This run uses the ASAP7 PDK with modified .lib files. The gates' delay, capacitance and power values were changed, so the results differ from those of the original ASAP7. The other PDK files (.lef, .gds, wire RC) are unchanged.

### src/rtl/mips_pkg.sv
// rtl/mips_pkg.sv - shared MIPS core widths, ALU op encoding and control bundle
package mips_pkg;

  localparam int REG_W  = 5;
  localparam int DATA_W = 32;

  typedef enum logic [3:0] {
    ALU_NOP = 4'd0,
    ALU_ADD = 4'd1,
    ALU_SUB = 4'd2,
    ALU_AND = 4'd3,
    ALU_OR  = 4'd4,
    ALU_XOR = 4'd5,
    ALU_NOR = 4'd6,
    ALU_SLT = 4'd7,
    ALU_SLL = 4'd8,
    ALU_SRL = 4'd9,
    ALU_SRA = 4'd10,
    ALU_LUI = 4'd11
  } alu_op_t;

  // All-zero is a bubble: nothing written, no memory access
  typedef struct packed {
    logic reg_write;
    logic mem_read;
    logic mem_write;
    logic mem_to_reg;
    logic alu_src;
    logic reg_dst;
  } ctrl_t;

endpackage

### src/rtl/id_ex_if.sv
// rtl/id_ex_if.sv - ID-side inputs and EX-side outputs of the ID/EX pipeline register
interface id_ex_if #(
  parameter int DATA_W = mips_pkg::DATA_W,
  parameter int REG_W  = mips_pkg::REG_W,
  parameter int CNT_W  = 16
);
  import mips_pkg::*;

  logic              flush;
  logic [REG_W-1:0]  id_rs, id_rt, id_rd;
  logic [DATA_W-1:0] id_rs_data, id_rt_data, id_imm;
  alu_op_t           id_alu_op;
  logic              id_reg_write, id_mem_read, id_mem_write;
  logic              id_mem_to_reg, id_alu_src, id_reg_dst;

  logic [REG_W-1:0]  ex_rs, ex_rt, ex_dst;
  logic [DATA_W-1:0] ex_rs_data, ex_rt_data, ex_imm;
  alu_op_t           ex_alu_op;
  logic              ex_reg_write, ex_mem_read, ex_mem_write;
  logic              ex_mem_to_reg, ex_alu_src;
  logic              stall;
  logic [CNT_W-1:0]  stall_count;

  modport master (
    output flush, id_rs, id_rt, id_rd, id_rs_data, id_rt_data, id_imm, id_alu_op,
           id_reg_write, id_mem_read, id_mem_write, id_mem_to_reg, id_alu_src, id_reg_dst,
    input  ex_rs, ex_rt, ex_dst, ex_rs_data, ex_rt_data, ex_imm, ex_alu_op,
           ex_reg_write, ex_mem_read, ex_mem_write, ex_mem_to_reg, ex_alu_src,
           stall, stall_count
  );

  modport slave (
    input  flush, id_rs, id_rt, id_rd, id_rs_data, id_rt_data, id_imm, id_alu_op,
           id_reg_write, id_mem_read, id_mem_write, id_mem_to_reg, id_alu_src, id_reg_dst,
    output ex_rs, ex_rt, ex_dst, ex_rs_data, ex_rt_data, ex_imm, ex_alu_op,
           ex_reg_write, ex_mem_read, ex_mem_write, ex_mem_to_reg, ex_alu_src,
           stall, stall_count
  );

endinterface

### src/rtl/id_ex_stage_load_use_detect.sv
// rtl/id_ex_stage_load_use_detect.sv - combinational load-use hazard: load in EX feeds ID source
module load_use_detect #(
  parameter int REG_W = 5
) (
  input  logic             ex_mem_read,
  input  logic [REG_W-1:0] ex_dst,
  input  logic [REG_W-1:0] id_rs,
  input  logic [REG_W-1:0] id_rt,
  output logic             hz
);

  // $zero is never a real producer
  assign hz = ex_mem_read & (ex_dst != '0) & ((ex_dst == id_rs) | (ex_dst == id_rt));

endmodule

### src/rtl/id_ex_stage.sv
// rtl/id_ex_stage.sv - ID/EX pipeline register with load-use stall and bubble counter
// Optional feature macro: LOAD_USE_STALL_EN (hazard stall + stall_count); otherwise flush-only bubbles.
module id_ex_stage #(
  parameter int DATA_W = mips_pkg::DATA_W,
  parameter int REG_W  = mips_pkg::REG_W,
  parameter int CNT_W  = 16
) (
  input  logic    clk,
  input  logic    rst,
  id_ex_if.slave  bus
);
  import mips_pkg::*;

`ifdef LOAD_USE_STALL_EN
  localparam bit STALL_EN = 1'b1;
`else
  localparam bit STALL_EN = 1'b0;
`endif

  logic  hz;
  logic  bubble;
  ctrl_t id_ctrl;
  ctrl_t cap_ctrl;

  load_use_detect #(.REG_W(REG_W)) u_load_use_detect (
    .ex_mem_read (bus.ex_mem_read),
    .ex_dst      (bus.ex_dst),
    .id_rs       (bus.id_rs),
    .id_rt       (bus.id_rt),
    .hz          (hz)
  );

  // Flush wins over the hazard: a squashed instruction is never held
  assign bus.stall = STALL_EN & hz & ~bus.flush;
  assign bubble    = bus.flush | (STALL_EN & hz);

  assign id_ctrl = '{
    reg_write:  bus.id_reg_write,
    mem_read:   bus.id_mem_read,
    mem_write:  bus.id_mem_write,
    mem_to_reg: bus.id_mem_to_reg,
    alu_src:    bus.id_alu_src,
    reg_dst:    bus.id_reg_dst
  };
  assign cap_ctrl = bubble ? ctrl_t'('0) : id_ctrl;

  // Index/data fields load ID values even on a bubble; they are don't-care there
  always_ff @(posedge clk or posedge rst) begin
    if (rst) begin
      bus.ex_rs         <= {REG_W{1'b0}};
      bus.ex_rt         <= {REG_W{1'b0}};
      bus.ex_dst        <= {REG_W{1'b0}};
      bus.ex_rs_data    <= {DATA_W{1'b0}};
      bus.ex_rt_data    <= {DATA_W{1'b0}};
      bus.ex_imm        <= {DATA_W{1'b0}};
      bus.ex_alu_op     <= ALU_NOP;
      bus.ex_reg_write  <= 1'b0;
      bus.ex_mem_read   <= 1'b0;
      bus.ex_mem_write  <= 1'b0;
      bus.ex_mem_to_reg <= 1'b0;
      bus.ex_alu_src    <= 1'b0;
    end else begin
      bus.ex_rs         <= bus.id_rs;
      bus.ex_rt         <= bus.id_rt;
      bus.ex_dst        <= cap_ctrl.reg_dst ? bus.id_rd : bus.id_rt;
      bus.ex_rs_data    <= bus.id_rs_data;
      bus.ex_rt_data    <= bus.id_rt_data;
      bus.ex_imm        <= bus.id_imm;
      bus.ex_alu_op     <= bubble ? ALU_NOP : bus.id_alu_op;
      bus.ex_reg_write  <= cap_ctrl.reg_write;
      bus.ex_mem_read   <= cap_ctrl.mem_read;
      bus.ex_mem_write  <= cap_ctrl.mem_write;
      bus.ex_mem_to_reg <= cap_ctrl.mem_to_reg;
      bus.ex_alu_src    <= cap_ctrl.alu_src;
    end
  end

`ifdef LOAD_USE_STALL_EN
  always_ff @(posedge clk or posedge rst) begin
    if (rst) begin
      bus.stall_count <= {CNT_W{1'b0}};
    end else if (bus.stall && (bus.stall_count != {CNT_W{1'b1}})) begin
      bus.stall_count <= bus.stall_count + {{(CNT_W-1){1'b0}}, 1'b1};
    end
  end
`else
  assign bus.stall_count = {CNT_W{1'b0}};
`endif

endmodule

### src/flat_wrapper.sv
// flat-port wrapper written by rule: the top's interface ports become plain ports
module id_ex_stage_flat import mips_pkg::*;
#(
  parameter int DATA_W = mips_pkg::DATA_W,
  parameter int REG_W  = mips_pkg::REG_W,
  parameter int CNT_W  = 16
)
  (clk, rst, bus_flush, bus_id_rs, bus_id_rt, bus_id_rd, bus_id_rs_data, bus_id_rt_data, bus_id_imm, bus_id_alu_op, bus_id_reg_write, bus_id_mem_read, bus_id_mem_write, bus_id_mem_to_reg, bus_id_alu_src, bus_id_reg_dst, bus_ex_rs, bus_ex_rt, bus_ex_dst, bus_ex_rs_data, bus_ex_rt_data, bus_ex_imm, bus_ex_alu_op, bus_ex_reg_write, bus_ex_mem_read, bus_ex_mem_write, bus_ex_mem_to_reg, bus_ex_alu_src, bus_stall, bus_stall_count);
  id_ex_if #(.DATA_W(DATA_W), .REG_W(REG_W), .CNT_W(CNT_W)) bus_i ();
  input  logic clk;
  input  logic rst;
  input wire logic [$bits(bus_i.flush)-1:0] bus_flush;
  input wire logic [$bits(bus_i.id_rs)-1:0] bus_id_rs;
  input wire logic [$bits(bus_i.id_rt)-1:0] bus_id_rt;
  input wire logic [$bits(bus_i.id_rd)-1:0] bus_id_rd;
  input wire logic [$bits(bus_i.id_rs_data)-1:0] bus_id_rs_data;
  input wire logic [$bits(bus_i.id_rt_data)-1:0] bus_id_rt_data;
  input wire logic [$bits(bus_i.id_imm)-1:0] bus_id_imm;
  input wire logic [$bits(bus_i.id_alu_op)-1:0] bus_id_alu_op;
  input wire logic [$bits(bus_i.id_reg_write)-1:0] bus_id_reg_write;
  input wire logic [$bits(bus_i.id_mem_read)-1:0] bus_id_mem_read;
  input wire logic [$bits(bus_i.id_mem_write)-1:0] bus_id_mem_write;
  input wire logic [$bits(bus_i.id_mem_to_reg)-1:0] bus_id_mem_to_reg;
  input wire logic [$bits(bus_i.id_alu_src)-1:0] bus_id_alu_src;
  input wire logic [$bits(bus_i.id_reg_dst)-1:0] bus_id_reg_dst;
  output wire logic [$bits(bus_i.ex_rs)-1:0] bus_ex_rs;
  output wire logic [$bits(bus_i.ex_rt)-1:0] bus_ex_rt;
  output wire logic [$bits(bus_i.ex_dst)-1:0] bus_ex_dst;
  output wire logic [$bits(bus_i.ex_rs_data)-1:0] bus_ex_rs_data;
  output wire logic [$bits(bus_i.ex_rt_data)-1:0] bus_ex_rt_data;
  output wire logic [$bits(bus_i.ex_imm)-1:0] bus_ex_imm;
  output wire logic [$bits(bus_i.ex_alu_op)-1:0] bus_ex_alu_op;
  output wire logic [$bits(bus_i.ex_reg_write)-1:0] bus_ex_reg_write;
  output wire logic [$bits(bus_i.ex_mem_read)-1:0] bus_ex_mem_read;
  output wire logic [$bits(bus_i.ex_mem_write)-1:0] bus_ex_mem_write;
  output wire logic [$bits(bus_i.ex_mem_to_reg)-1:0] bus_ex_mem_to_reg;
  output wire logic [$bits(bus_i.ex_alu_src)-1:0] bus_ex_alu_src;
  output wire logic [$bits(bus_i.stall)-1:0] bus_stall;
  output wire logic [$bits(bus_i.stall_count)-1:0] bus_stall_count;
  assign bus_i.flush = bus_flush;
  assign bus_i.id_rs = bus_id_rs;
  assign bus_i.id_rt = bus_id_rt;
  assign bus_i.id_rd = bus_id_rd;
  assign bus_i.id_rs_data = bus_id_rs_data;
  assign bus_i.id_rt_data = bus_id_rt_data;
  assign bus_i.id_imm = bus_id_imm;
  assign bus_i.id_alu_op = bus_id_alu_op;
  assign bus_i.id_reg_write = bus_id_reg_write;
  assign bus_i.id_mem_read = bus_id_mem_read;
  assign bus_i.id_mem_write = bus_id_mem_write;
  assign bus_i.id_mem_to_reg = bus_id_mem_to_reg;
  assign bus_i.id_alu_src = bus_id_alu_src;
  assign bus_i.id_reg_dst = bus_id_reg_dst;
  assign bus_ex_rs = bus_i.ex_rs;
  assign bus_ex_rt = bus_i.ex_rt;
  assign bus_ex_dst = bus_i.ex_dst;
  assign bus_ex_rs_data = bus_i.ex_rs_data;
  assign bus_ex_rt_data = bus_i.ex_rt_data;
  assign bus_ex_imm = bus_i.ex_imm;
  assign bus_ex_alu_op = bus_i.ex_alu_op;
  assign bus_ex_reg_write = bus_i.ex_reg_write;
  assign bus_ex_mem_read = bus_i.ex_mem_read;
  assign bus_ex_mem_write = bus_i.ex_mem_write;
  assign bus_ex_mem_to_reg = bus_i.ex_mem_to_reg;
  assign bus_ex_alu_src = bus_i.ex_alu_src;
  assign bus_stall = bus_i.stall;
  assign bus_stall_count = bus_i.stall_count;
  id_ex_stage #(.DATA_W(DATA_W), .REG_W(REG_W), .CNT_W(CNT_W)) u_core (.clk(clk), .rst(rst), .bus(bus_i));
endmodule
### config.mk
export PLATFORM = asap7
export DESIGN_NAME = id_ex_stage_flat
export DESIGN_NICKNAME = d
export VERILOG_FILES = /design/src/rtl/mips_pkg.sv /design/src/rtl/id_ex_if.sv /design/src/rtl/id_ex_stage_load_use_detect.sv /design/src/rtl/id_ex_stage.sv /design/src/flat_wrapper.sv
export SDC_FILE = /design/constraint.sdc
export NUM_CORES = 1
export LEC_CHECK = 0
export ABC_AREA = 0
export BC_NLDM_LIB_FILES = /design/modified/asap7sc7p5t_AO_RVT_FF_nldm_211120.lib /design/modified/asap7sc7p5t_INVBUF_RVT_FF_nldm_220122.lib /design/modified/asap7sc7p5t_OA_RVT_FF_nldm_211120.lib /design/modified/asap7sc7p5t_SIMPLE_RVT_FF_nldm_211120.lib /design/modified/asap7sc7p5t_SEQ_RVT_FF_nldm_220123.lib
export BUFFER_PORTS_ARGS = -buffer_cell BUFx2_ASAP7_75t_R
export CAP_MARGIN = 20
export CORE_ASPECT_RATIO = 1.1
export CORE_MARGIN = 1.5
export CORE_UTILIZATION = 40
export CORNER = BC
export CTS_CLUSTER_SIZE = 12
export DETAILED_ROUTE_END_ITERATION = 12
export MAX_ROUTING_LAYER = M5
export PLACE_DENSITY = 0.74
export SETUP_SLACK_MARGIN = 20.0
export SYNTH_ARGS = -nofsm -noshare
export SYNTH_HDL_FRONTEND = slang
export SYNTH_SLANG_ARGS = --single-unit
export TNS_END_PERCENT = 10
### constraint.sdc
# times in ps, capacitances in fF
create_clock -name clk -period 180 [get_ports clk]
set_input_delay 18 -clock clk [delete_from_list [all_inputs] [get_ports clk]]
set_output_delay 18 -clock clk [all_outputs]
set_load 2 [all_outputs]
### asap7_excerpts/config.mk
# Excerpt of asap7/config.mk
# The design's config.mk overrides what is set with ?=.
export DONT_USE_CELLS          = *x1p*_ASAP7* *xp*_ASAP7*
export DONT_USE_CELLS          += SDF* ICG*
export IO_PLACER_H             ?= M4
export IO_PLACER_V             ?= M5
export PLACE_DENSITY ?= 0.60
export MIN_ROUTING_LAYER       ?= M2
export MIN_CLK_ROUTING_LAYER   ?= M4
export MAX_ROUTING_LAYER       ?= M7
### asap7_excerpts/tech.lef
# Excerpt of asap7/lef/asap7_tech_1x_201209.lef
LAYER M1
  TYPE ROUTING ;
  DIRECTION VERTICAL ;
  PITCH 0.036 ;
  WIDTH 0.018 ;
END M1
LAYER M2
  TYPE ROUTING ;
  DIRECTION HORIZONTAL ;
  WIDTH 0.018 ;
  PITCH 0.045 0.036 ;
END M2
LAYER M3
  TYPE ROUTING ;
  DIRECTION VERTICAL ;
  PITCH 0.036 ;
  WIDTH 0.018 ;
END M3
LAYER M4
  TYPE ROUTING ;
  DIRECTION HORIZONTAL ;
  PITCH 0.048 ;
  WIDTH 0.024 ;
END M4
LAYER M5
  TYPE ROUTING ;
  DIRECTION VERTICAL ;
  PITCH 0.048 ;
  WIDTH 0.024 ;
END M5
LAYER M6
  TYPE ROUTING ;
  DIRECTION HORIZONTAL ;
  PITCH 0.064 ;
  WIDTH 0.032 ;
END M6
LAYER M7
  TYPE ROUTING ;
  DIRECTION VERTICAL ;
  PITCH 0.064 ;
  WIDTH 0.032 ;
  TYPE ROUTING ;
  DIRECTION VERTICAL ;
END M7
# Excerpt of asap7/lef/asap7sc7p5t_28_R_1x_220121a.lef
SITE asap7sc7p5t
  CLASS CORE ;
  SIZE 0.054 BY 0.270 ;
END asap7sc7p5t
### asap7_excerpts/setRC.tcl
# Excerpt of asap7/setRC.tcl
# kohm/um and fF/um, for estimates until the routed wires are extracted.
set_layer_rc -layer M2 -resistance 4.62311E-02 -capacitance 1.84542E-01
set_layer_rc -layer M3 -resistance 3.63251E-02 -capacitance 1.53955E-01
set_layer_rc -layer M4 -resistance 2.03083E-02 -capacitance 1.89434E-01
set_layer_rc -layer M5 -resistance 1.93005E-02 -capacitance 1.71593E-01
set_layer_rc -layer M6 -resistance 1.18619E-02 -capacitance 1.76146E-01
set_layer_rc -layer M7 -resistance 1.25311E-02 -capacitance 1.47030E-01
set_wire_rc -signal -resistance 3.23151E-02 -capacitance 1.73323E-01
set_wire_rc -clock -resistance 5.13971E-02 -capacitance 1.44549E-01
### asap7_excerpts/modified/cells.lib
/* Modified .lib (not the original ASAP7 values) */
/* An excerpt, not the whole library; the values are the modified ones that the flow read. Cells:
   for some kinds of gate, the type with the most total area after synthesis (run 1). Some cells of
   the worst setup path after synthesis (run 1) are included. Delay tables are given for some arcs
   of that path, cut to the rows and columns near its slews and loads. Of an arc's conditions, only
   those that set its delay on the path are kept. The other tables are samples, cut to their first
   index points. Units and nominal conditions, the same in each file, are given once. Everything
   else is left out. */
/* /design/modified/asap7sc7p5t_AO_RVT_FF_nldm_211120.lib (modified) */
library (asap7sc7p5t_AO_RVT_FF_nldm_211120) {
  delay_model : table_lookup;
  capacitive_load_unit (1,ff);
  leakage_power_unit : "1pW";
  time_unit : "1ps";
  voltage_unit : "1V";
  input_threshold_pct_fall : 50;
  input_threshold_pct_rise : 50;
  nom_voltage : 0.77;
  output_threshold_pct_fall : 50;
  output_threshold_pct_rise : 50;
  slew_lower_threshold_pct_fall : 10;
  slew_lower_threshold_pct_rise : 10;
  slew_upper_threshold_pct_fall : 90;
  slew_upper_threshold_pct_rise : 90;
  lu_table_template (delay_template_7x7_x1) {
    variable_1 : input_net_transition;
    variable_2 : total_output_net_capacitance;
  }
  cell (AO21x2_ASAP7_75t_R) {
    area : 0.10206;
    leakage_power () {
      value : 99.0562;
    }
    pin (Y) {
      direction : output;
      function : "(A1 * A2) + (B)";
      timing () {
        related_pin : "B";
        timing_sense : positive_unate;
        timing_type : combinational;
        when : "(!A1 * A2)";
        cell_rise (delay_template_7x7_x1) {
          index_1 ("5, 10, 20");
          index_2 ("1.44, 2.88");
          values ( \
            "10.8767, 12.9588", \
            "12.3244, 14.4048", \
            "14.6983, 16.8041" \
          );
        }
      }
    }
    pin (A1) {
      direction : input;
      capacitance : 0.681599;
    }
    pin (A2) {
      direction : input;
      capacitance : 0.699114;
    }
    pin (B) {
      direction : input;
      capacitance : 0.699392;
    }
  }
}
/* /design/modified/asap7sc7p5t_INVBUF_RVT_FF_nldm_220122.lib (modified) */
library (asap7sc7p5t_INVBUF_RVT_FF_nldm_211120) {
  lu_table_template (delay_template_7x7_x1) {
    variable_1 : input_net_transition;
    variable_2 : total_output_net_capacitance;
  }
  power_lut_template (power_template_7x7_x1) {
    variable_1 : input_transition_time;
    variable_2 : total_output_net_capacitance;
  }
  cell (BUFx2_ASAP7_75t_R) {
    area : 0.0729;
    leakage_power () {
      value : 71.3225;
    }
    pin (Y) {
      direction : output;
      function : "A";
      internal_power () {
        related_pin : "A";
        rise_power (power_template_7x7_x1) {
          index_1 ("5, 10");
          index_2 ("1.44, 2.88");
          values ( \
            "0.250091, 0.261504", \
            "0.242605, 0.252543" \
          );
        }
      }
    }
    pin (A) {
      direction : input;
      capacitance : 0.507797;
    }
  }
  cell (BUFx3_ASAP7_75t_R) {
    area : 0.08748;
    pin (Y) {
      direction : output;
      function : "A";
      timing () {
        related_pin : "A";
        timing_sense : positive_unate;
        timing_type : combinational;
        cell_rise (delay_template_7x7_x1) {
          index_1 ("5, 10");
          index_2 ("5.76, 11.52, 23.04");
          values ( \
            "11.3179, 15.0382, 22.2361", \
            "12.3651, 16.08, 23.2788" \
          );
        }
      }
    }
    pin (A) {
      direction : input;
      capacitance : 0.610291;
    }
  }
  cell (INVx1_ASAP7_75t_R) {
    area : 0.04374;
    leakage_power () {
      value : 28.7023;
    }
    pin (Y) {
      direction : output;
      function : "!A";
      timing () {
        related_pin : "A";
        timing_sense : negative_unate;
        timing_type : combinational;
        cell_rise (delay_template_7x7_x1) {
          index_1 ("5, 10");
          index_2 ("0.72, 1.44");
          values ( \
            "4.01549, 5.54232", \
            "5.15819, 6.84248" \
          );
        }
      }
      internal_power () {
        related_pin : "A";
        rise_power (power_template_7x7_x1) {
          index_1 ("5, 10, 20");
          index_2 ("0.72, 1.44, 2.88");
          values ( \
            "0.207632, 0.213841, 0.218937", \
            "0.199914, 0.203651, 0.207433", \
            "0.20261, 0.20407, 0.205288" \
          );
        }
      }
    }
    pin (A) {
      direction : input;
      capacitance : 0.581159;
    }
  }
}
/* /design/modified/asap7sc7p5t_SIMPLE_RVT_FF_nldm_211120.lib (modified) */
library (asap7sc7p5t_SIMPLE_RVT_FF_nldm_250407) {
  lu_table_template (delay_template_7x7) {
    variable_1 : input_net_transition;
    variable_2 : total_output_net_capacitance;
  }
  cell (AND2x2_ASAP7_75t_R) {
    area : 0.08748;
    cell_leakage_power : 153.534;
    leakage_power () {
      value : 153.534;
    }
    pin (Y) {
      direction : output;
      function : "(A * B)";
    }
    pin (A) {
      direction : input;
      capacitance : 0.639046;
    }
    pin (B) {
      direction : input;
      capacitance : 0.652022;
    }
  }
  cell (AND3x1_ASAP7_75t_R) {
    area : 0.08748;
    pin (Y) {
      direction : output;
      function : "(A * B * C)";
      timing () {
        related_pin : "B";
        timing_sense : positive_unate;
        timing_type : combinational;
        cell_rise (delay_template_7x7) {
          index_1 ("10, 20");
          index_2 ("0.72, 1.44");
          values ( \
            "16.6555, 19.0967", \
            "18.4045, 20.8593" \
          );
        }
      }
    }
    pin (A) {
      direction : input;
      capacitance : 0.738254;
    }
    pin (B) {
      direction : input;
      capacitance : 0.692065;
    }
    pin (C) {
      direction : input;
      capacitance : 0.729321;
    }
  }
  cell (NAND2x2_ASAP7_75t_R) {
    area : 0.1458;
    cell_leakage_power : 159.191;
    leakage_power () {
      value : 159.191;
    }
    pin (Y) {
      direction : output;
      function : "(!A) + (!B)";
      timing () {
        related_pin : "A";
        timing_sense : negative_unate;
        timing_type : combinational;
        cell_rise (delay_template_7x7) {
          index_1 ("5, 10");
          index_2 ("1.44, 2.88, 5.76");
          values ( \
            "5.69965, 7.1927, 10.0909", \
            "6.91798, 8.42009, 11.3367" \
          );
        }
      }
    }
    pin (A) {
      direction : input;
      capacitance : 2.41395;
    }
    pin (B) {
      direction : input;
      capacitance : 2.55502;
    }
  }
  cell (TIEHIx1_ASAP7_75t_R) {
    area : 0.04374;
    cell_leakage_power : 0.873494;
    leakage_power () {
      value : 0.873494;
    }
    pin (H) {
      direction : output;
      function : "1";
    }
  }
}
/* /design/modified/asap7sc7p5t_SEQ_RVT_FF_nldm_220123.lib (modified) */
library (asap7sc7p5t_SEQ_RVT_FF_nldm_220123) {
  lu_table_template (delay_template_7x7) {
    variable_1 : input_net_transition;
    variable_2 : total_output_net_capacitance;
  }
  power_lut_template (passive_power_template_7x1) {
    variable_1 : input_transition_time;
  }
  cell (DFFASRHQNx1_ASAP7_75t_R) {
    area : 0.37908;
    leakage_power () {
      value : 287.913;
    }
    pin (QN) {
      direction : output;
      function : "IQN";
      timing () {
        related_pin : "CLK";
        timing_sense : non_unate;
        timing_type : rising_edge;
        cell_rise (delay_template_7x7) {
          index_1 ("5, 10");
          index_2 ("0.72, 1.44");
          values ( \
            "32.5106, 35.6187", \
            "33.8439, 36.9609" \
          );
        }
      }
    }
    pin (CLK) {
      direction : input;
      capacitance : 0.392459;
      internal_power () {
        when : "(!D * !RESETN * !SETN * !QN)";
        rise_power (passive_power_template_7x1) {
          index_1 ("5, 10");
          values ( \
            "0.304395, 0.299991" \
          );
        }
      }
    }
    pin (D) {
      direction : input;
      capacitance : 0.486275;
    }
    pin (RESETN) {
      direction : input;
      capacitance : 0.626269;
    }
    pin (SETN) {
      direction : input;
      capacitance : 0.908279;
    }
    ff (IQN,IQNN) {
      clear : "!SETN";
      clocked_on : "CLK";
      next_state : "!D";
      preset : "!RESETN";
    }
  }
}
# results with the modified .lib
Word-level counts from Yosys, hierarchy flattened
Index checks and enable logic that the tools add are counted.
W data, S select, Z words.
{ "totals": {"regBits": 120, "inputBits": 124, "out_inout_bits": 137, "elab_cells": 15} }
{ "op_classes": {"mux": 3} }
{ "op_table": {"columns": ["op", "count"], "rows": [
  ["$mux W6", 1],
  ["$mux W5", 1],
  ["$mux W4", 1]
]} }

Logic depth before layout (Yosys ltp)
Gate-level depths: netlist (run 1).
{ "logic_depth": {"word_depth": 2, "mapped_depth": 4, "depth_no_buf": 3} }

Worst setup path after synthesis (run 1)
No wires, ideal clock.
{ "synth_timing": {"kind": "input-to-reg", "start": "in bus_id_reg_dst", "end": "reg u_core.bus.ex_dst[0] (netlist name)", "setup_ps": 12.8, "t_arrival_ps": 55.6, "required_ps": 167.2, "slack_ps": 111.6, "cell_stages": 3, "n_path_buf": 1, "cell_sequence": "BUFx3 -> AND3x1 -> AO21x2"} }
{ "synth_via": {"elab_chain_len": 2} }
{ "synth_lines": {"columns": ["item", "line", "source"], "rows": [
  ["from (decl)", "flat_wrapper.sv:25", "input wire logic [$bits(bus_i.id_reg_dst)-1:0] bus_id_reg_dst;"],
  ["$mux W6", "id_ex_stage.sv:45", "assign cap_ctrl = bubble ? ctrl_t'('0) : id_ctrl;"],
  ["$mux W5", "id_ex_stage.sv:65", "bus.ex_dst <= cap_ctrl.reg_dst ? bus.id_rd : bus.id_rt;"]
]} }
No other way between the ends.

Worst setup path after layout (run 1)
{ "layout_timing": {"start": "reg u_core.bus.ex_rs_data[23] (netlist name)", "end": "out bus_ex_rs_data[23]"} }
{ "layout_rtl": {"columns": ["item", "line", "source"], "rows": [
  ["to (decl)", "flat_wrapper.sv:29", "output wire logic [$bits(bus_i.ex_rs_data)-1:0] bus_ex_rs_data;"]
]} }
No word-level cell between the ends.

Use of the excerpt's cells after synthesis (run 1)
{ "synth_cell_usage": {"columns": ["cell_type", "count", "area_um2"], "rows": [
  ["DFFASRHQNx1", 120, 45.490],
  ["INVx1", 121, 5.293],
  ["BUFx2", 17, 1.239],
  ["AND2x2", 9, 0.787],
  ["AO21x2", 5, 0.510],
  ["AND3x1", 5, 0.437],
  ["NAND2x2", 1, 0.146],
  ["BUFx3", 1, 0.087],
  ["TIEHIx1", 1, 0.044],
  ["other types (3)", 3, 0.394],
  ["all cells", 283, 54.427]
]} }

Cell delays on the worst setup path before layout (run 1)
No wires, ideal clock.
{ "synth_launch": {"kind": "input-to-reg", "port_arrival_ps": 18.0} }
{ "synth_path_arcs": {"columns": ["cell_type", "arc", "edges", "in_slew_ps", "fanout", "load_fF", "cell_delay_ps"], "rows": [
  ["BUFx3", "A to Y", "rise to rise", 0.0, 6, 6.01, 10.4],
  ["AND3x1", "B to Y", "rise to rise", 10.6, 1, 0.69, 16.7],
  ["AO21x2", "B to Y", "rise to rise", 8.4, 1, 0.49, 10.5]
]} }
{ "synth_path_end": {"t_arrival_ps": 55.6, "required_ps": 167.2, "slack_ps": 111.6} }

# results with the modified .lib
==> results of run 1 <==
==> cell usage after synthesis <==
| cell | count | area (µm²) |
|---|---|---|
| INVx1 | 121 | 5.293 |
| INVx4 | 1 | 0.08748 |
| BUFx3 | 1 | 0.08748 |
| TIEHIx1 | 1 | 0.04374 |
| DFFASRHQNx1 | 120 | 45.49 |
| NAND2x2 | 1 | 0.1458 |
| TIELOx1 | 1 | 0.04374 |
| AND3x1 | 5 | 0.4374 |
| BUFx2 | 17 | 1.239 |
| AO21x2 | 5 | 0.5103 |
| BUFx12f | 1 | 0.2624 |
| AND2x2 | 9 | 0.7873 |
==> worst max-delay path by stage <==
stage,slack [ps],end,start
2_1_floorplan,29,u_core.bus.ex_alu_op[0]$_DFF_PP0_,rst
4_1_cts,72,bus_ex_imm[5],u_core.bus.ex_imm[5]$_DFF_PP0_
5_1_grt,65,bus_ex_rs_data[15],u_core.bus.ex_rs_data[15]$_DFF_PP0_
3_3_place_gp,97,u_core.bus.ex_rt_data[27]$_DFF_PP0_,rst
3_5_place_dp,94,u_core.bus.ex_rt_data[27]$_DFF_PP0_,rst
6_report,68,bus_ex_rs_data[23],u_core.bus.ex_rs_data[23]$_DFF_PP0_
==> cell families after synthesis <==
group / count (synthesis)
compound gates: 5
buf+inv: 141
flops: 120
other cells: 2
simple gates: 15
==> stage by stage <==
step | hold WS [ps] | util, % | instance area [µm²] | worst slack [ps] | instances
finish | -7.189 | 83.39 | 109.7 | 68.25 | 1102
global route | -8.288 | 83.39 | 109.7 | 65.43 | 1102
CTS | -23.34 | 73.19 | 96.26 | 72.18 | 918
detailed placement | 16.82 | 60.28 | 79.27 | 94.32 | 732
global placement | 16.80 | 60.28 | 79.27 | 96.74 | 732
floorplan | 9.225 | - | 60.33 | 28.55 | 418
==> routing by layer <==
| metal | up-vias | GRT usage, % | wire length (µm) |
|---|---|---|---|
| M1 | 2026 | - | - |
| M7 | - | - | 0 |
| M4 | 165 | 5.482 | 233 |
| M5 | 0 | 6.307 | 197 |
| M6 | 0 | - | 0 |
| M2 | 2779 | 14.99 | 515 |
| M3 | 472 | 19.47 | 1071 |
==> final cells by class <==
class / count / area (µm²)
repair buffers: 583 / 42.59
fillers: 452 / 21.84
flip-flops and latches: 120 / 45.49
inverters: 122 / 5.395
tie cells: 137 / 5.992
clock inverters: 7 / 0.5540
well taps: 88 / 2.566
multi-input cells: 20 / 1.881
clock buffers: 25 / 5.205
==> power groups by stage <==
stage          sequential, mW  combinational, mW  clock (mW)
2_1_floorplan           0.794              0.112           0
3_3_place_gp            0.792              0.240           0
3_5_place_dp            0.793              0.243           0
4_1_cts                 0.784              0.321        1.29
5_1_grt                 0.787              0.446        1.32
6_report                0.785              0.427        1.29
==> placed cells by master (no fill, tap or decap), drive strengths merged <==
cell | synthesis | routed
AND2 | 9 | 9
AND3 | 5 | 5
AO21 | 5 | 5
BUF | 19 | 608
DFFASRHQN | 120 | 120
INV | 122 | 129
NAND2 | 1 | 1
TIEHI | 1 | 120
TIELO | 1 | 17
==> timing repair <==
item	in CTS	in global routing
setup buffers	0	0
endpoints found under the setup margin	0	0
hold endpoints to repair	156	156
hold buffers	154	184
==> worst max-delay path: cells and delay by family (launching register included) <==
family	cells	cell delay, ps
flip-flops	1	37
buffers and inverters	2	19
==> impl_metrics.py, run 1 <==
metrics = {
    "setup_path": {
        "cp.required_ps": 162,
        "endpoint_kind": "output port",
        "cpPeakStageDelay_ps": 37,
        "crit_chain": "INVx1 > BUFx2",
        "cp_max_fo": 1,
        "arrival_ps": 94,
        "slowest_stage": "DFFASRHQNx1",
        "start_kind": "flip-flop",
        "crit_type": "reg -> out",
    },
    "pwr": {
        "intPower_mw": 1.945,
        "power.share.clock_pct": 51.5,
        "power_frac_comb_pct": 17.1,
        "power_mw": 2.499,
        "switchingPower_mw": 0.5547,
        "sw_frac_of_total_pct": 22.19,
        "p_leak_nw": 51.04,
        "p_per_area_nw_per_um2": 22790,
        "ir_drop_uv": 13460,
        "seqPwrFrac_pct": 31.4,
    },
    "run": {
        "drv_cap": 0,
    },
    "routing": {
        "drcViolationCount": 0,
        "drt-initial-drc-count": 58,
        "drt-wirelength-per-cell_um": 1.831,
        "num_vias": 5442,
        "ant_nets": 0,
        "detail_route.wirelength_um": 2018,
        "avgViaCountPerCell": 4.938,
        "dr.pass1.iters": 4,
    },
    "clock_tree": {
        "tritoncts": "done",
        "cts_resized": 0,
        "clock-sinks": 120,
        "cts_buffers": 17,
        "htreeDepth": 4,
        "cts.clk_slew.worst_paths_ps": 6,
        "clockRootBuffer": "BUFx4",
        "clock_path_buffers": 2,
    },
    "synth": {
        "ys_warn_count": 1,
        "synth_comb_area_leader": "buffers and inverters",
        "synth_compound_area_share_pct": 0.9376,
        "seq_area_frac_synth_pct": 83.58,
        "yosys.area_share.adder_pct": 0,
        "synth-simple-area-share_pct": 2.518,
        "ys_ff_latch": 120,
        "yosysUniqueCellTypes": 12,
        "avgSynthCellArea_um2": 0.1923,
        "synth_xor_xnor_area_share_pct": 0,
        "synth_cells": 283,
        "syn_area_um2": 54.43,
    },
    "placed_design": {
        "place_congestion": 0.5816,
        "port_buffers": 243,
        "dpl.hpwl_um": 1164,
    },
    "sta": {
        "worst_pin_slew_ps": 81.63,
        "slew_headroom_pct": 74.49,
        "rsz0062_at_grt": "false",
        "finalSetupViolations": 0,
        "fmax_ghz": 8.948,
        "maxSlewViolCount": 0,
        "setup_tns_ps": 0,
        "hold_violations": 92,
        "fin_crit_sh_pct": 62.09,
        "fin_crit_ps": 111.8,
        "fin_worst_hold_slack_ps": -7.189,
    },
    "floorplan": {
        "rows": 44,
        "start_util_pct": 41.39,
        "die_area_um2": 215.1,
        "coreArea_um2": 131.5,
        "die_width_um": 14.12,
        "io_pins": 261,
        "dieHeight_um": 15.23,
    },
    "global_route": {
        "grt_max_degree": 47,
        "first_global_vias": 4703,
        "grt_use_total_pct": 12.21,
        "grt_pass1_wl_um": 2450,
        "grt_overflow": 0,
    },
    "status": {
        "outcome": "complete, but fails checks",
        "violations": "negative hold slack",
    },
    "layout": {
        "nets": 1125,
        "syn2layout_area_growth_pct": 101.5,
        "top_regs": "u_core.bus.ex_imm x32, u_core.bus.ex_rs_data x32, u_core.bus.ex_rt_data x32",
        "antenna_cells": 0,
        "drive_above_1_share_pct": 62.33,
    },
    "hold_path": {
        "hp-class": "in -> async",
    },
}
Note: power is estimated with default switching activity, not from simulation.
==> run 2, diff against run 1 <==
--- a/config.mk
+++ b/config.mk
@@ -16,7 +16,7 @@
 export CTS_CLUSTER_SIZE = 12
 export DETAILED_ROUTE_END_ITERATION = 12
 export MAX_ROUTING_LAYER = M5
-export PLACE_DENSITY = 0.74
+export PLACE_DENSITY = 0.77
 export SETUP_SLACK_MARGIN = 20.0
 export SYNTH_ARGS = -nofsm -noshare
 export SYNTH_HDL_FRONTEND = slang
==> constraint.sdc (replaced) <==
# times in ps, capacitances in fF
create_clock -name clk -period 96 [get_ports clk]
set_input_delay 9.6 -clock clk [delete_from_list [all_inputs] [get_ports clk]]
set_output_delay 9.6 -clock clk [all_outputs]
set_load 2 [all_outputs]
# results with the modified .lib
==> run 2 against run 1 <==
  * The flow finishes with violations (negative hold slack, negative setup slack)
  * Via count increased by 1.7%
  * Clock-buffer cell count shrank 1
  * Final area up 2.8%
  * Sequential power increased by 87%
  * Sequential share of layout area fell by 1.1 points
  * Non-clock buffer count is 6 higher
  * Global-route usage fell by 0.25 points
  * Power is 100% higher
  * Clock power grew 110%
  * Die area is the same
  * Worst setup slack worse by 73 ps
  * First-iteration DRC count increased by 93%
  * Largest cell class unchanged
==> impl_metrics.py, run 2 (synthesis gave the netlist of run 1 again) <==
metrics = {
    "layout": {
        "n_fill_cell": 422,
        "antenna_cells": 0,
        "drive_above_1_share_pct": 62.55,
        "fin_cells": 1108,
        "multi_input_area_um2": 1.881,
        "utilization_pct": 85.69,
        "layout_common_cells": "464 x BUFx2, 123 x BUFx3, 120 x INVx1, 120 x DFFASRHQNx1, 120 x TIEHIx1",
        "final_cell_area_um2": 112.7,
        "nets": 1131,
        "register_area_um2": 45.49,
        "syn2layout_area_growth_pct": 107.0,
        "layout_commonest_cell": "BUFx2",
        "top_regs": "u_core.bus.ex_imm x32, u_core.bus.ex_rs_data x32, u_core.bus.ex_rt_data x32",
    },
    "sta": {
        "fin_worst_hold_slack_ps": -16.01,
        "fin_crit_ps": 100.4,
        "maxSlewViolCount": 0,
        "finalSetupViolations": 68,
        "worst_pin_slew_ps": 35.45,
        "setup_tns_ps": -70.81,
        "slew_headroom_pct": 88.92,
        "fmax_ghz": 9.962,
        "fin_crit_sh_pct": 104.6,
        "rsz0062_at_grt": "true",
        "fin_ws_ps": -4.380,
        "hold_violations": 80,
    },
    "run": {
        "drv_cap": 0,
    },
    "status": {
        "violations": "negative hold slack, negative setup slack",
        "outcome": "complete, but fails checks",
    },
    "routing": {
        "avgViaCountPerCell": 4.994,
        "drcViolationCount": 0,
        "drt-wirelength-per-cell_um": 1.880,
        "detail_route.wirelength_um": 2083,
        "drt-initial-drc-count": 112,
        "dr.pass1.iters": 4,
        "num_vias": 5533,
        "ant_nets": 0,
    },
    "hold_path": {
        "hold_end": "u_core.bus.ex_imm[6]$_DFF_PP0_",
        "holdPathStages": 3,
        "hp-start": "bus_id_imm[6]",
        "hp-class": "in -> reg",
    },
    "pwr": {
        "ir_drop_uv": 34290,
        "p_per_area_nw_per_um2": 44840,
        "p_leak_nw": 54.25,
        "power_mw": 5.053,
    },
    "placed_design": {
        "post_dp_cell_area_um2": 79.59,
        "pre_cts_slack_ps": 24.80,
        "place_congestion": 0.5934,
        "numPlacedInstances": 735,
        "port_buffers": 243,
        "dpl.hpwl_um": 1196,
    },
    "global_route": {
        "grt_overflow": 0,
        "grt_max_degree": 32,
        "grt_use_total_pct": 11.96,
        "grt_pass1_wl_um": 2408,
        "first_global_vias": 4750,
    },
    "floorplan": {
        "rows": 44,
        "start_util_pct": 41.39,
        "dieHeight_um": 15.23,
        "io_pins": 261,
        "die_area_um2": 215.1,
        "die_width_um": 14.12,
        "coreArea_um2": 131.5,
    },
    "setup_path": {
        "slowest_stage": "DFFASRHQNx1",
        "cp_num_buf_inv": 2,
        "endpoint_kind": "output port",
        "start_kind": "flip-flop",
        "cpPeakStageDelay_ps": 36,
        "cp.required_ps": 86,
        "arrival_ps": 91,
        "crit_chain": "INVx1 > BUFx3",
        "crit_family": "flip-flops",
        "cp_max_fo": 1,
        "crit_type": "reg -> out",
    },
    "clock_tree": {
        "clock-sinks": 120,
        "cts.clk_slew.worst_paths_ps": 8,
        "tritoncts": "done",
        "postCtsSetupRepairBufs": 0,
        "clock_path_buffers": 2,
        "clockRootBuffer": "BUFx4",
        "cts_buffers": 17,
        "htreeDepth": 4,
    },
}
## run 2: layer usage
metal,global-route usage [%],routed length [µm],share of wire [%],up-vias
M7,-,0,0,-
M6,-,0,0,0
M5,5.549,169,8.1,0
M4,5.538,252,12,164
M3,19.76,1144,55,498
M2,14.23,515,25,2833
M1,-,-,-,2038
## run 2: tightest hold or removal path: cells and delay by family
kind | cells | cell delay (ps)
buffers and inverters | 3 | 23
## run 2: worst max path at each step
stage                                                  start                                end  slack [ps]  cells after the start
final                        u_core.bus.ex_imm[26]$_DFF_PP0_                     bus_ex_imm[26]          -4                      2
after global routing      u_core.bus.ex_rs_data[9]$_DFF_PP0_                  bus_ex_rs_data[9]          -7                      2
after CTS                    u_core.bus.ex_imm[29]$_DFF_PP0_                     bus_ex_imm[29]          -3                      2
after detailed placement                           bus_flush     u_core.bus.ex_dst[2]$_DFF_PP0_          25                      4
after global placement                             bus_flush     u_core.bus.ex_dst[2]$_DFF_PP0_          26                      4
after floorplan                                          rst  u_core.bus.ex_alu_op[0]$_DFF_PP0_          25                      1
## run 2: final cells by class
type	count	share of cell area (%)
Timing Repair Buffer	589	39.82
Inverter	122	4.787
Clock buffer	24	5.162
Clock inverter	8	0.5952
Multi-Input combinational cell	20	1.669
Sequential cell	120	40.37
Tap cell	88	2.277
Tie cell	137	5.318
## run 2: where the power goes
part           internal (mW)  switching (mW)
registers               1.44          0.0298
logic                  0.532           0.329
clock network           1.99           0.733
## run 2: what timing repair did
action,4_1_cts,5_1_grt
hold endpoints to repair,150,139
endpoints found under the setup margin,120,120
hold buffers,154,187
gates resized for setup,120,0
==> run 3, diff against run 2 <==
--- a/config.mk
+++ b/config.mk
@@ -20,5 +20,7 @@
 export SETUP_SLACK_MARGIN = 20.0
 export SYNTH_ARGS = -nofsm -noshare
 export SYNTH_HDL_FRONTEND = slang
+export SYNTH_HIERARCHICAL = 1
+export SYNTH_MINIMUM_KEEP_SIZE = 0
 export SYNTH_SLANG_ARGS = --single-unit
 export TNS_END_PERCENT = 10
# results with the modified .lib
==> run 3 against run 2 <==
  * Synthesized area is the same
  * Critical path type unchanged
  * Flip-flop and latch count is the same
  * Largest power group unchanged
  * Critical endpoint is now bus_ex_rs_data[4]
  * Core utilization shrank 1.0 points
  * The flow still finishes with violations (negative hold slack, negative setup slack)
==> impl_metrics.py, run 3 <==
metrics = {
    "pwr": {
        "ir_drop_uv": 24750,
        "p_per_area_nw_per_um2": 42120,
        "p_leak_nw": 53.17,
        "power_mw": 4.690,
    },
    "layout": {
        "antenna_cells": 0,
        "top_regs": "u_core/bus.ex_imm x32, u_core/bus.ex_rs_data x32, u_core/bus.ex_rt_data x32",
        "syn2layout_area_growth_pct": 104.6,
        "nets": 1126,
        "layout_commonest_cell": "BUFx2",
        "fin_cells": 1102,
        "utilization_pct": 84.66,
        "n_fill_cell": 395,
        "drive_above_1_share_pct": 62.33,
        "layout_common_cells": "462 x BUFx2, 122 x BUFx3, 120 x INVx1, 120 x DFFASRHQNx1, 120 x TIEHIx1",
    },
    "synth": {
        "avgSynthCellArea_um2": 0.1923,
        "yosysUniqueCellTypes": 12,
        "synth_most_common_cell": "INVx1",
        "yosysTopAreaCell": "DFFASRHQNx1",
        "synth-simple-area-share_pct": 2.518,
        "ys_ff_latch": 120,
        "synth-main-ff-cell": "DFFASRHQNx1",
        "yosys.area_share.adder_pct": 0,
        "ys_warn_count": 33,
        "seq_area_frac_synth_pct": 83.58,
        "synthTopCellsByArea": "DFFASRHQNx1 84%, INVx1 9.7%, BUFx2 2.3%, AND2x2 1.4%, AO21x2 0.94%",
        "ys_async_sr_fraction_pct": 100.0,
        "synth_compound_area_share_pct": 0.9376,
        "synthTopCellsByCount": "121 x INVx1, 120 x DFFASRHQNx1, 17 x BUFx2",
        "synth_xor_xnor_area_share_pct": 0,
        "synth_cells": 283,
        "syn_area_um2": 54.43,
        "yosysTopAreaCellShare_pct": 83.58,
        "synth_comb_area_leader": "buffers and inverters",
    },
    "setup_path": {
        "crit_chain": "INVx1 > BUFx3",
        "cpPeakStageDelay_ps": 34,
        "arrival_ps": 90,
        "cp.required_ps": 86,
        "slowest_stage": "DFFASRHQNx1",
        "cp_max_fo": 1,
        "crit_type": "reg -> out",
        "start_kind": "flip-flop",
        "endpoint_kind": "output port",
    },
    "placed_design": {
        "port_buffers": 243,
        "place_congestion": 0.6002,
        "dpl.hpwl_um": 1184,
        "numPlacedInstances": 733,
        "pre_cts_slack_ps": 24.34,
    },
    "routing": {
        "num_vias": 5550,
        "avgViaCountPerCell": 5.036,
        "drt-wirelength-per-cell_um": 1.947,
        "drcViolationCount": 0,
        "drt-initial-drc-count": 83,
        "ant_nets": 0,
        "dr.pass1.iters": 4,
        "detail_route.wirelength_um": 2146,
    },
    "sta": {
        "fin_crit_ps": 99.67,
        "maxSlewViolCount": 0,
        "fmax_ghz": 10.03,
        "worst_pin_slew_ps": 52.41,
        "rsz0062_at_grt": "true",
        "fin_worst_hold_slack_ps": -15.85,
        "hold_violations": 81,
        "fin_ws_ps": -3.673,
        "fin_crit_sh_pct": 103.8,
        "finalSetupViolations": 74,
        "slew_headroom_pct": 83.62,
    },
    "clock_tree": {
        "clock-sinks": 120,
        "cts_buffers": 17,
        "clock_path_buffers": 2,
        "cts.clk_slew.worst_paths_ps": 7,
        "tritoncts": "done",
        "htreeDepth": 4,
        "clockRootBuffer": "BUFx4",
    },
    "floorplan": {
        "coreArea_um2": 131.5,
        "start_util_pct": 41.39,
        "die_width_um": 14.12,
        "die_area_um2": 215.1,
        "rows": 44,
        "io_pins": 261,
        "dieHeight_um": 15.23,
    },
    "global_route": {
        "grt_use_total_pct": 12.29,
        "grt_pass1_wl_um": 2462,
        "grt_overflow": 0,
        "grt_max_degree": 50,
        "first_global_vias": 4829,
    },
    "status": {
        "outcome": "complete, but fails checks",
        "violations": "negative hold slack, negative setup slack",
    },
    "run": {
        "drv_cap": 0,
    },
    "hold_path": {
        "hp-class": "in -> reg",
    },
}
## run 3: cell counts after synthesis
No cell type changed its count.
## run 3: final cells by class
class / instances / area [µm²] / area share (%)
tie: 137 / 5.992 / 5.382
sequential: 120 / 45.49 / 40.86
clock buffer: 23 / 4.957 / 4.453
multi-input combinational: 20 / 1.881 / 1.689
inverter: 122 / 5.395 / 4.845
tap: 88 / 2.566 / 2.305
clock inverter: 8 / 0.6269 / 0.5631
timing repair buffer: 584 / 44.43 / 39.90
## run 3: cells by family after synthesis
kind of cell / Yosys count
buffers and inverters: 141
AOI/OAI and AO/OA: 5
and+or+nand+nor: 15
DFF: 120
other: 2
## run 3: stage by stage
step,area [µm²],TNS (ps)
after floorplan,60.35,0
after global routing,111.3,-512.1
after detailed placement,79.36,0
after CTS,97.92,-45.90
after global placement,79.36,0
final,111.3,-106.1
## run 3: critical path: cells and delay by family (launching register included)
kind / cells / cell delay (ps)
DFF: 1 / 34
buffers and inverters: 2 / 17
## run 3: worst paths after layout
kind / start / endpoint / cells past startpoint
max: u_core/bus.ex_rs_data[4]$_DFF_PP0_ / bus_ex_rs_data[4] / 2
min: bus_id_rt_data[28] / u_core/bus.ex_rt_data[28]$_DFF_PP0_ / 3
max in group asynchronous: rst / u_core/bus.ex_imm[23]$_DFF_PP0_ / 6
min in group asynchronous: rst / u_core/bus.ex_dst[4]$_DFF_PP0_ / 6
## run 3: where the power goes
| part | switching (mW) | total (mW) | internal (mW) |
|---|---|---|---|
| clock | 0.696 | 2.36 | 1.66 |
| sequential | 0.0316 | 1.47 | 1.44 |
| combinational | 0.330 | 0.856 | 0.526 |
## run 3: per-layer routing
layer	routed length [µm]	global-route usage [%]
M2	527	14.21
M3	1204	20.62
M4	232	5.168
M5	182	6.269
M6	0	-
M7	0	-
## run 3: timing repair
action	4_1_cts	5_1_grt
setup buffers	0	0
hold buffers	154	184
resized for setup	120	0
endpoints found under the hold margin	240	208
setup endpoints to repair	120	120
